File: config.mk
export PLATFORM = asap7
export DESIGN_NAME = z80_bus_responder
export DESIGN_NICKNAME = d
export VERILOG_FILES = /design/src/rtl/z80_bus_responder.sv
export SDC_FILE = /design/constraint.sdc
export NUM_CORES = 1
export LEC_CHECK = 0
export BUFFER_PORTS_ARGS = -buffer_cell BUFx3_ASAP7_75t_R
export CORE_MARGIN = 1
export CORE_UTILIZATION = 51
export CORNER = TC
export CTS_CLUSTER_SIZE = 16
export DETAILED_ROUTE_END_ITERATION = 12
export HOLD_SLACK_MARGIN = 6.0
export PLACE_DENSITY = 0.92
export SYNTH_ARGS = -nofsm -noshare
export SYNTH_HDL_FRONTEND = slang
export SYNTH_SLANG_ARGS = --single-unit
File: constraint.sdc
# times in ps, capacitances in fF
create_clock -name clk -period 300 [get_ports clk]
set_input_delay 15 -clock clk [delete_from_list [all_inputs] [get_ports clk]]
set_output_delay 15 -clock clk [all_outputs]
set_load 1 [all_outputs]
File: src/rtl/z80_bus_responder.sv
// Bus-side responder for the tv80s core: turns CPU memory/IO cycles into one
// req/ack backend transaction each, stretching the CPU with wait_n meanwhile.
module z80_bus_responder #(
    parameter int unsigned MEM_WAIT    = 0,
    parameter int unsigned M1_WAIT     = 1,
    parameter int unsigned IO_WAIT     = 1,
    parameter logic [7:0]  INTA_VECTOR = 8'hFF
) (
    input  logic        clk,
    input  logic        reset,
    input  logic        m1_n,
    input  logic        mreq_n,
    input  logic        iorq_n,
    input  logic        rd_n,
    input  logic        wr_n,
    input  logic        rfsh_n,
    input  logic [15:0] A,
    input  logic [7:0]  dout,
    output logic [7:0]  di,
    output logic        wait_n,
    output logic        be_req,
    output logic        be_we,
    output logic        be_io,
    output logic [15:0] be_addr,
    output logic [7:0]  be_wdata,
    input  logic        be_ack,
    input  logic [7:0]  be_rdata
);

    localparam logic [1:0] ST_IDLE   = 2'd0;
    localparam logic [1:0] ST_ACCESS = 2'd1;
    localparam logic [1:0] ST_DONE   = 2'd2;

    // The exit test sees the counter before its decrement, so a wait of W
    // loads W-1 and yields W ACCESS cycles (a wait of 0 still needs one).
    function automatic logic [3:0] wait_load(input int unsigned w);
        int unsigned s;
        s = (w > 15) ? 15 : w;
        return (s == 0) ? 4'd0 : 4'(s - 1);
    endfunction

    localparam logic [3:0] MEM_LOAD = wait_load(MEM_WAIT);
    localparam logic [3:0] M1_LOAD  = wait_load(M1_WAIT);
    localparam logic [3:0] IO_LOAD  = wait_load(IO_WAIT);

    logic [1:0] state;
    logic [3:0] cnt;
    logic       ack_seen;
    logic       hold_io;
    logic       rw;
    logic       cyc_inta;
    logic       cyc_io;
    logic       cyc_mem;
    logic       ack;
    logic       released;

    always_comb begin
        rw       = !rd_n || !wr_n;
        cyc_inta = !iorq_n && !m1_n;
        cyc_io   = !iorq_n && m1_n && rw;
        cyc_mem  = !mreq_n && rfsh_n && rw && !cyc_inta && !cyc_io;
        ack      = be_ack && be_req;
        released = rd_n && wr_n && (hold_io ? iorq_n : mreq_n);
        wait_n   = !((state == ST_ACCESS) ||
                     ((state == ST_IDLE) && (cyc_io || cyc_mem)));
    end

    always_ff @(posedge clk) begin
        if (reset) begin
            state    <= ST_IDLE;
            cnt      <= 4'd0;
            ack_seen <= 1'b0;
            hold_io  <= 1'b0;
            di       <= 8'h00;
            be_req   <= 1'b0;
            be_we    <= 1'b0;
            be_io    <= 1'b0;
            be_addr  <= 16'h0000;
            be_wdata <= 8'h00;
        end else begin
            case (state)
                ST_IDLE: begin
                    if (cyc_inta) begin
                        di      <= INTA_VECTOR;
                        cnt     <= 4'd0;
                        hold_io <= 1'b1;
                        state   <= ST_DONE;
                    end else if (cyc_io || cyc_mem) begin
                        be_addr  <= A;
                        be_wdata <= dout;
                        be_we    <= !wr_n;
                        be_io    <= cyc_io;
                        hold_io  <= cyc_io;
                        cnt      <= cyc_io ? IO_LOAD : (!m1_n ? M1_LOAD : MEM_LOAD);
                        ack_seen <= 1'b0;
                        be_req   <= 1'b1;
                        state    <= ST_ACCESS;
                    end
                end
                ST_ACCESS: begin
                    if (cnt != 4'd0)
                        cnt <= cnt - 4'd1;
                    if (ack) begin
                        be_req   <= 1'b0;
                        ack_seen <= 1'b1;
                        // Read data is dropped if the CPU abandoned the cycle.
                        if (!be_we && !rd_n)
                            di <= be_rdata;
                    end
                    if ((ack_seen || ack) && cnt == 4'd0)
                        state <= ST_DONE;
                end
                ST_DONE: begin
                    if (released)
                        state <= ST_IDLE;
                end
                default: state <= ST_IDLE;
            endcase
        end
    end

endmodule
======== Word-level counts from Yosys, hierarchy flattened ========
Cells that the tools add are included.
operators by class
  reduce and logical (&&, ||, !) cells .... 37
  multiplexer cells ....................... 24
  divide/modulo/power cells ............... 0
  multipliers ............................. 0
  $lt $le $gt $ge ......................... 0
  bitwise logic cells ..................... 1
  eq/ne operators ......................... 11
  add/subtract/negate cells ............... 1
  shifts and indexed selects .............. 0
operators by type and width
  cell                                                                     count
  8-bit two-way mux                                                        3
  8-bit case mux with 2 select lines                                       1
  1-bit logical AND                                                        13
  4-bit two-way mux                                                        3
  1-bit zero test                                                          9
  1-bit two-way mux                                                        9
  3-bit AND reduction                                                      3
  2-bit two-way mux                                                        4
  2-bit by 1-bit inequality test with 1-bit output, second input constant  4
  2-bit inequality test, second input constant                             4
  4-bit case mux with 2 select lines                                       1
  4-bit AND reduction                                                      2
  2-bit case mux with 3 select lines                                       1
  4-bit zero test                                                          1
  1-bit logical OR                                                         4
  1-bit case mux with 2 select lines                                       2
  2-bit nonzero test                                                       2
  4-bit nonzero test                                                       1
  4-bit by 1-bit subtractor with 4-bit output, second input constant       1
  3-bit by 2-bit inequality test with 1-bit output, second input constant  1
  2-bit by 1-bit equality test with 1-bit output, second input constant    1
  2-bit equality test, second input constant                               1
  2-bit zero test                                                          1
  2-bit AND reduction                                                      1
  1-bit NOT                                                                1
storage, ports and cells
  logic and storage cells ................. 84
  memory bits (read-only) ................. 0
  bits in registers ....................... 43
  output and inout bits ................... 36
  bits in latches ......................... 0
  memories ................................ 0
  bits in writable memories ............... 0

======== Depth between registers and ports, before layout ========
Gate-level depths: netlist of run 1.
  depth after elaboration ................. 9
  depth in mapped cells ................... 7
  mapped depth without buffers ............ 5

======== Worst setup path before layout of run 1 ========
Ideal clock, no wire load.
  path kind ............................... reg-to-reg
  start ................................... reg state[1]
  end ..................................... reg be_wdata[1]
  path slack .............................. 71.5 ps
  buffers on the path ..................... 3
  setup time .............................. 20.1 ps
  stages on the path, launching flop included .. 8
  arrival time ............................ 208.4 ps
  required time ........................... 279.9 ps
  cells stage by stage .................... DFFHQNx1 -> BUFx3 -> NAND2x1 -> OR4x1 -> BUFx6f -> BUFx12f -> NAND2x1 -> OA211x2
on the way
  cells in the longest elaborated chain, start to end .. 2
RTL lines
  what                                  RTL line  source
  from (decl)                           46        logic [1:0] state;
  from (signal assigned)                70        state <= ST_IDLE;
  from (signal assigned)                87        state <= ST_DONE;
  from (signal assigned)                97        state <= ST_ACCESS;
  2-bit zero test                       81        case (state)
  3-bit AND reduction (no source line)  n/a
  to (signal assigned)                  90        be_wdata <= dout;
  to (decl)                             25        output logic [7:0] be_wdata,
Every way passes these cells.
A chain may end at the register's enable or synchronous reset.

======== Worst setup path after layout of run 1 ========
  start ................................... reg state[0]
  end ..................................... out wait_n
on the way
  cells in the longest elaborated chain, start to end .. 4
  elaborated cells on any way between the ends .. 5
RTL lines
  what                  RTL line  source
  2-bit zero test       65        ((state == ST_IDLE) && (cyc_io || cyc_mem)));
  1-bit logical AND     65
  1-bit logical OR (*)  64        wait_n = !((state == ST_ACCESS) ||
  1-bit zero test (*)   64
  to (decl)             20        output logic wait_n,
Mark *: on every way between the ends. The rest lies on a longest branch, timed or not.

==> impl_results.md, run 1 <==
- Peak VDD IR: 3600 uV
- All-layer global routing usage: a little under a tenth
- Number of I/O pins: 77
- Vias per inst: 6.08
- Worst relative slew slack: 38.9%
- Area share of the largest cell type after synthesis: a little under half
- Mean Syn Cell Area: 0.128 sq um
- Routed wl M4: 73 um
- Vias: 2498
- Max_cap viols: 0
- Worst min-delay path class: primary input to flop
- FILL cells: 229
- Vias in the first global route: approximately 2500
- Hold Vio Cnt, Final: 0
- Post-synth ARST share: 0%
- Worst slack at placement: 46.1 ps
- Setup crit start kind: flop
- Final wirelength: 667 um
- Minimum clock period: 294 ps
- Post-synth top flop: DFFHQNx1
- Total gr overflow: 0
- Port buffer count: 76
- R2r setup slk: 61 ps
- Critical Path AT: 279 ps
- Period utilization: 97.9%
- Leakage: approximately 38 nW
- Max Slew Vio Count: 0
- Post-synthesis cell area: 27.8 sq um
- Fmax: 3400 MHz
- Synth-to-Final Area Change: 46.9%
- TNS Setup: 0 ps
- Synth area leader: DFFHQNx1
- Core box area: 53.5 sq um
- TritonCTS clock tree: done
- CP Max Fanout: 56
- Kind of critical path: flop to output pin
- Synth Register Bits: 43
- Clock Root Buffer: BUFx2
- Synthesized Nets: 258
- Max Clock Skew: 5.10 ps
- H-Tree Depth: 2
- Warnings from Yosys: 1
- Post-DP HPWL: 402 um
- Clock sinks: 43
- Setup slack after layout: 6.16 ps
- Ant. Diodes: 0
- Register area share after synthesis: around 45%
- Worst skew pair latency: 56 ps
- Cells after Synth: 217
- M2 wire length: about 230 um
- Synth unique cells: 24
- Status: finished, final reports clean
- GPL Wtd Cong: 0.489
- Width of the die: around 9.4 um
- First-pass GRT wire length: 1090 um
- Most frequent cells in the layout: 79 x BUFx3, 70 x BUFx2, 45 x INVx1
- Least-Margin Pin Slew: around 200 ps
- TritonCTS Buffers: 5
- Reg2Reg Depth: 6
- Residual DRC count: 0
- Fin nets: 397
- Commonest non-fill, non-tap cell in the layout: BUFx3
- Crit end category: output pin
- CP required: 285 ps
- Worst-path clk slew: 39 ps
- # setup viols final: 0
- Pin count of the biggest net entering global routing: 57
- Worst R2R Start: state[0]
- Top post-synthesis cells by area: DFFHQNx1 45%, OA211x2 15%, NAND2x1 9.4%
- Full die area: 88.1 sq um
- Share of cells above drive strength 1: 57.1%
- Initial Util: approximately half
- Hold_sp: reset
- CTS Buffer Depth: 2
- Power density over the cells: ~12000 nW/um^2
- RSZ-0062 raised after global routing: false
- M3 WL: 332 um
- DR pass1 iterations: 2
- Num rows: 27
- Wire length per cell: 1.62 um
- DRT iter0 DRCs: 35
- Crit path to: wait_n
- Reg2reg end: di[7]
- Start point of the critical path: state[0]
- DRT antenna net count: 0
- Die height: 9.39 um
-- routing by layer --
layer	GRT usage [%]	vias up	share of wire, %
M7	0	-	0
M6	0	0	0
M5	3.36	0	4.8
M4	3.31	40	11
M3	20.1	182	50
M2	19.7	1280	34
M1	-	996	-
-- synth_stat cells (3+ instances only) --
| master | count |
|---|---|
| OA211x2 | 35 |
| AOI21x1 | 3 |
| AND4x1 | 3 |
| NOR2x1 | 5 |
| INVx1 | 45 |
| OA21x2 | 9 |
| AND2x2 | 6 |
| AO21x1 | 3 |
| OR3x1 | 9 |
| DFFHQNx1 | 43 |
| OR4x1 | 4 |
| BUFx2 | 6 |
| NAND2x1 | 30 |
-- registers in the layout, summed over array words and instances, names as in the netlist --
signal,count
be_addr,16
be_wdata,8
di,8
cnt,4
state,2
ack_seen,1
be_io,1
be_req,1
be_we,1
hold_io,1
-- timing repair --
item	4_1_cts	5_1_grt
endpoints found under the hold margin	40	2
gates resized for setup	1	2
setup buffers	2	0
hold buffers	62	2
endpoints found under the setup margin	1	1
-- kinds of logic (layout without fill, tap and decap cells) --
| logic type | count (synthesis) | after routing | share of synthesized area, % |
|---|---|---|---|
| DFF | 43 | 43 | 45.0 |
| and+or+nand+nor | 59 | 59 | 19.0 |
| AOI/OAI and AO/OA | 57 | 57 | 23.6 |
| buffers and inverters | 58 | 198 | 12.3 |
-- worst max-delay path, cell delays in order (launching register included) --
cell and delay (ps):
DFFHQNx1 66, NAND2x1 15, OR4x1 37, BUFx10 35
AND2x2 36, BUFx3 18
-- area by class of cell --
type                    instances  area [sq um]  area share, %
repair buffers                144          11.8           28.8
flip-flops and latches         43          12.6           30.7
well taps                      54          1.57           3.85
multi-input cells             116          11.9           29.0
clock buffers                   8          1.08           2.64
inverters                      46          2.03           4.96
-- worst min path at each step --
stage          endpoint  slack (ps)  cells past startpoint
3_5_place_dp      be_io          39                      2
4_1_cts           di[4]           6                      3
3_3_place_gp   state[0]          39                      2
5_1_grt          be_req          12                      4
6_report       state[0]          12                      4
2_1_floorplan     be_io          28                      2
-- power by group --
group          internal [mW]  switching (mW)
Sequential             0.199          0.0124
Combinational         0.0807          0.0612
Clock                 0.0671          0.0559
Total                  0.347           0.129
-- per-stage QoR --
step                hold WS (ps)  instances  utilization (%)  cell area (sq um)  total power [mW]
floorplan                   27.5        217                -               27.8             0.302
global placement            38.8        337             65.2               34.9             0.341
detailed placement          39.0        337             65.2               34.9             0.342
CTS                         6.26        409             76.0               40.7             0.474
global route                11.6        411             76.4               40.9             0.490
finish                      12.4        411             76.4               40.9             0.477
No activity file was read; power rests on OpenSTA's default activity.
==> run 2: changes to the inputs <==
--- a/config.mk
+++ b/config.mk
@@ -7,12 +7,13 @@
 export LEC_CHECK = 0
 export BUFFER_PORTS_ARGS = -buffer_cell BUFx3_ASAP7_75t_R
 export CORE_MARGIN = 1
-export CORE_UTILIZATION = 51
+export CORE_UTILIZATION = 55
 export CORNER = TC
 export CTS_CLUSTER_SIZE = 16
 export DETAILED_ROUTE_END_ITERATION = 12
 export HOLD_SLACK_MARGIN = 6.0
-export PLACE_DENSITY = 0.92
+export PLACE_DENSITY = 0.95
+export SLEW_MARGIN = 20
 export SYNTH_ARGS = -nofsm -noshare
 export SYNTH_HDL_FRONTEND = slang
 export SYNTH_SLANG_ARGS = --single-unit
==> constraint.sdc (replaced) <==
# times in ps, capacitances in fF
create_clock -name clk -period 340 [get_ports clk]
set_input_delay 17 -clock clk [delete_from_list [all_inputs] [get_ports clk]]
set_output_delay 17 -clock clk [all_outputs]
set_load 1 [all_outputs]
==> run 2 against run 1 <==
Critical path depth did not move. Core utilization rose by 4.4 points. Global-route usage barely moved. Highest routed layer unchanged. Largest power group unchanged.
==> impl_results.md, run 2 (synthesis results as in run 1) <==
- Crit end category: output pin
- Vias per inst: 5.86 (-3.6%)
- Leakage: 37.0 nW (-2.5%)
- Kind of critical path: flop to output pin
- Status: finished, final reports clean
- DRT iter0 DRCs: 101 (+190%)
- Die height: 9.11 um (-2.9%)
- TritonCTS Buffers: 5 (unchanged)
- # setup viols final: 0 (unchanged)
- TNS Setup: 0 ps (unchanged)
- Max reg flops: 16 (unchanged)
- Post-CTS Setup Bufs: 0 (-2)
- Residual DRC count: 0 (unchanged)
- Critical Path AT: 255 ps (-23 ps)
- Slowest CP cell: DFFHQNx1
- Cell family with most CP delay: buffers and inverters
- Total gr overflow: 0 (unchanged)
- Width of the die: 9.11 um (-2.9%)
- Final wirelength: 607 um (-9.0%)
- Setup crit start kind: flop
- CP required: 323 ps (+38 ps)
- Bufs and invs on worst path: 3 (+1)
- Clock Root Buffer: BUFx2
- Reg with most FFs: be_addr
- Critical path's largest stage delay: 63 ps (-3 ps)
- Post-DP HPWL: 401 um (about the same)
- Synth-to-Final Area Change: 44.1%
- Number of I/O pins: 77 (unchanged)
- First-pass GRT wire length: 998 um (-8.2%)
- Fin nets: 392 (-1.3%)
- Wire length per cell: 1.50 um (-7.4%)
- RSZ-0062 raised after global routing: false
- Num rows: 26 (-3.7%)
- Vias in the first global route: 2330 (-5.0%)
- Power density over the cells: 9740 nW/um^2 (-16%)
- DRT antenna net count: 0 (unchanged)
- Max Clock Skew: 6.07 ps (+0.971 ps)
- Worst relative slew slack: 38.9% (about the same)
- Max Slew Vio Count: 0 (unchanged)
- Final Total Pwr: 0.391 mW (-18%)
- Peak VDD IR: 2600 uV (-28%)
- Most frequent CP cell: BUFx3
- Critical Path, Cell by Cell: BUFx3 > INVx1 > NAND2x1 > AND2x2 > BUFx3
- Share of cells above drive strength 1: 56.3% (-0.89 points)
- Commonest non-fill, non-tap cell in the layout: BUFx3
- Pin count of the biggest net entering global routing: 37 (-35%)
- H-Tree Depth: 2 (unchanged)
- Top Registers: be_addr x16, be_wdata x8, di x8
- Ant. Diodes: 0 (unchanged)
- Clock sinks: 43 (unchanged)
- Fmax: 3670 MHz
- Max_cap viols: 0 (unchanged)
- DR pass1 iterations: 4 (+2)
- Minimum clock period: roughly 270 ps
- Port buffer count: 76 (unchanged)
- All-layer global routing usage: 9.60% (+0.022 points)
- GPL Wtd Cong: 0.506 (+3.4%)
- Hold Vio Cnt, Final: 0 (unchanged)
- Most frequent cells in the layout: 78 x BUFx3, 64 x BUFx2, 45 x INVx1
- CP Max Fanout: 12 (-79%)
- Least-Margin Pin Slew: 195 ps (-0.0260 ps)
- Initial Util: 56.0% (+4.1 points)
- Worst min-delay path class: primary input to flop
- Core box area: 49.7 sq um (-7.2%)
- Vias: 2366 (-5.3%)
- Full die area: 83.0 sq um (-5.8%)
- TritonCTS clock tree: done
- Worst skew pair latency: 56 ps (about the same)
- Period utilization: about 80%
- Worst-path clk slew: 39 ps (about the same)
- CTS Buffer Depth: 2 (unchanged)
[run 2: worst paths after layout]
path	slack (ps)	end	start	depth (start not counted)
worst max register to register	92	be_addr[11]	state[1]	5
worst min-delay path	9	di[5]	be_rdata[5]	3
worst min register to register	58	cnt[3]	cnt[3]	1
worst max-delay path	68	wait_n	state[0]	5
[run 2: repair_timing]
action                    CTS  global route
hold buffers               59             0
resized for setup           0             0
hold endpoints to repair   35             0
[run 2: routing by layer]
layer | GRT usage [%] | wire (um) | up-vias
M1 | - | - | 986
M2 | 19.8 | 215 | 1201
M3 | 19.5 | 294 | 136
M4 | 4.06 | 62 | 43
M5 | 3.38 | 35 | 0
M6 | 0 | 0 | 0
M7 | 0 | 0 | -
[run 2: layout make-up]
cell class	count	area [sq um]
flip-flops and latches	43	12.5
clock buffers	6	0.569
multi-input cells	116	11.9
fillers	223	9.55
well taps	52	1.52
clock inverters	2	0.175
repair buffers	139	11.4
inverters	46	2.03
[run 2: tightest hold or removal path, cell delays in order]
cell,delay [ps]
BUFx3,12
OR3x1,12
OA211x2,22
[run 2: through the flow]
| stage | area (sq um) | worst slack [ps] | hold slack, ps | instances | utilization (%) |
|---|---|---|---|---|---|
| after detailed placement | 35.1 | 99.2 | 41.4 | 337 | 70.6 |
| final | 40.1 | 67.6 | 8.80 | 404 | 80.8 |
| after global placement | 35.1 | 103 | 40.3 | 337 | 70.6 |
| after global routing | 40.1 | 55.6 | 6.12 | 404 | 80.8 |
| after CTS | 40.1 | 67.1 | 7.39 | 404 | 80.8 |
| after floorplan | 27.8 | 111 | 29.5 | 217 | - |
[run 2: where the power goes]
group / switching, mW / internal, mW
Combinational: 0.0531 / 0.0703
Clock: 0.0503 / 0.0305
Sequential: 0.0106 / 0.176
Total: 0.114 / 0.277
==> run 3: changes to the inputs <==
--- a/config.mk
+++ b/config.mk
@@ -7,12 +7,12 @@
 export LEC_CHECK = 0
 export BUFFER_PORTS_ARGS = -buffer_cell BUFx3_ASAP7_75t_R
 export CORE_MARGIN = 1
-export CORE_UTILIZATION = 55
+export CORE_UTILIZATION = 51
 export CORNER = TC
 export CTS_CLUSTER_SIZE = 16
 export DETAILED_ROUTE_END_ITERATION = 12
 export HOLD_SLACK_MARGIN = 6.0
-export PLACE_DENSITY = 0.95
+export PLACE_DENSITY = 0.92
 export SLEW_MARGIN = 20
 export SYNTH_ARGS = -nofsm -noshare
 export SYNTH_HDL_FRONTEND = slang
==> constraint.sdc (replaced) <==
# times in ps, capacitances in fF
create_clock -name clk -period 259 [get_ports clk]
set_input_delay 12.95 -clock clk [delete_from_list [all_inputs] [get_ports clk]]
set_output_delay 12.95 -clock clk [all_outputs]
set_load 1 [all_outputs]
==> run 3 against run 2 <==
Via count up 4.5%. First-iteration DRC count down 51%. Design area up 2.9%. Setup slack worse by 61 ps. Core utilization down 3.7 points. Die area up 6.1%. Clock skew down 0.12 ps.
==> impl_results.md, run 3 (synthesis results as in run 1) <==
- Status: finished, final reports clean
- Vias per inst: 5.91 (+0.98%)
- Kind of critical path: flop to flop
- Leakage: 38.4 nW (+3.9%)
- Number of I/O pins: 77 (unchanged)
- Power density over the cells: 12600 nW/um^2 (+30%)
- Core box area: 53.5 sq um (+7.8%)
- Commonest non-fill, non-tap cell in the layout: BUFx3
- Share of cells above drive strength 1: 58.5% (+2.3 points)
- Max reg flops: 16 (unchanged)
- CP Max Fanout: 7 (-5)
- Critical Path AT: 296 ps (+41 ps)
- Minimum clock period: 253 ps
- TNS Setup: 0 ps (unchanged)
- CTS Buffer Depth: 2 (unchanged)
- First-pass GRT wire length: 1070 um (+7.5%)
- Num rows: 27 (+3.8%)
- # setup viols final: 0 (unchanged)
- Period utilization: 97.6%
- DRT iter0 DRCs: 49 (-51%)
- Clock Root Buffer: BUFx2
- Cell family with most CP delay: buffers and inverters
- Reg2Reg Depth: 7 (+2)
- Cell count along the critical path: 7 (+2)
- Vias in the first global route: 2554 (+9.6%)
- Fin nets: 404 (+3.1%)
- Width of the die: 9.39 um (+3.0%)
- Worst-path clk slew: 42 ps (+3 ps)
- Max Clock Skew: 5.95 ps (-0.115 ps)
- All-layer global routing usage: 9.40% (-0.20 points)
- TritonCTS clock tree: done
- TritonCTS Buffers: 5 (unchanged)
- Ant. Diodes: 0 (unchanged)
- Max_cap viols: 0 (unchanged)
- Reg with most FFs: be_addr
- Total gr overflow: 0 (unchanged)
- Vias: 2472 (+4.5%)
- H-Tree Depth: 2 (unchanged)
- Critical path's largest stage delay: 70 ps (+7 ps)
- DRT antenna net count: 0 (unchanged)
- Wire length per cell: 1.54 um (+2.7%)
- Synth-to-Final Area Change: 48.3%
- RSZ-0062 raised after global routing: false
- Max Slew Vio Count: 0 (unchanged)
- Critical Path, Cell by Cell: BUFx3 > BUFx3 > BUFx3 > OR4x1 > OA211x2 > OA21x2 > NOR2x1
- Top Registers: be_addr x16, be_wdata x8, di x8
- Hold Vio Cnt, Final: 0 (unchanged)
- Fin Hold WS: 11.1 ps (+2.35 ps)
- Slowest CP cell: DFFHQNx2
- Worst skew pair latency: 56 ps (about the same)
- Worst relative slew slack: 70.7% (+32 points)
- M2 wire length: 222 um (+3.3%)
- M3 WL: 328 um (+12%)
- Full die area: 88.1 sq um (+6.1%)
- R2r setup slk: 6 ps (-86 ps)
- Worst min-delay path class: primary input to flop
- Worst hold stages: 4 (+1)
- Port buffer count: 76 (unchanged)
- Crit end category: flop
- Fmax: just under 4000 MHz
- Peak VDD IR: 3330 uV (+28%)
- Post-DP HPWL: 424 um (+5.5%)
- Pin count of the biggest net entering global routing: 30 (-19%)
- Initial Util: 52.0% (-4.1 points)
- Routed wl M4: 59 um (-4.8%)
- Final wirelength: 645 um (+6.3%)
- Bufs and invs on worst path: 3 (unchanged)
- Most frequent CP cell: BUFx3
- Clock sinks: 43 (unchanged)
- CP required: 303 ps (-20 ps)
- Die height: 9.39 um (+3.0%)
- Residual DRC count: 0 (unchanged)
- GPL Wtd Cong: 0.494 (-2.3%)
- DR pass1 iterations: 4 (unchanged)
- Setup crit start kind: flop
- Most frequent cells in the layout: 83 x BUFx3, 70 x BUFx2, 45 x INVx1
- Least-Margin Pin Slew: 93.7 ps (-102 ps)
-- run 3: changes by cell type in the layout (fill, tap and decap cells not counted), moves of 2 or more --
cell      previous run  this run
BUFx2               64        70
BUFx3               78        83
DFFHQNx1            43        41
DFFHQNx2             0         2
-- run 3: worst paths after layout --
| kind | start | end |
|---|---|---|
| setup / recovery | state[0] | cnt[1] |
| hold / removal | mreq_n | cnt[3] |
| setup reg to reg | state[0] | cnt[1] |
| hold reg to reg | cnt[3] | cnt[3] |
-- run 3: per-layer routing --
| metal | global-route usage, % | share of wire (%) | vias to the layer above |
|---|---|---|---|
| M4 | 3.73 | 9.1 | 41 |
| M7 | 0 | 0 | - |
| M6 | 0 | 0 | 0 |
| M5 | 3.26 | 5.3 | 0 |
| M1 | - | - | 1010 |
| M2 | 17.7 | 34 | 1284 |
| M3 | 20.8 | 51 | 137 |
-- run 3: through the flow --
step	worst slack [ps]	power, mW	std cells	cell area, sq um	util (%)
floorplan	30.5	0.350	217	27.8	-
global placement	17.4	0.398	341	35.4	66.0
detailed placement	14.9	0.400	341	35.4	66.0
CTS	0.711	0.520	417	41.1	76.9
global route	1.27	0.538	418	41.3	77.1
finish	6.28	0.522	418	41.3	77.1
-- run 3: worst min-delay path, cell delays in order --
cell and delay, ps:
BUFx3 14, OA21x2 25, OAI21x1 18, AOI211x1 16
-- run 3: cell type report --
type | count | area (sq um)
clock buffers | 6 | 0.569
clock inverters | 2 | 0.175
fillers | 257 | 12.3
inverters | 46 | 2.03
multi-input cells | 116 | 11.9
flip-flops and latches | 43 | 12.6
well taps | 54 | 1.57
repair buffers | 151 | 12.4
-- run 3: timing repair --
action / CTS / global route
setup endpoints to repair: 1 / 1
hold buffers: 64 / 1
gates resized for setup: 2 / 1
hold endpoints to repair: 42 / 2
pin swaps: 1 / 2
setup buffers: 4 / 1
gates cloned: 0 / 0
-- run 3: report_power, final --
part	switching, mW	internal (mW)	total [mW]
Combinational	0.0720	0.0976	0.170
Sequential	0.0141	0.231	0.245
Clock	0.0669	0.0401	0.107
Total	0.153	0.369	0.522
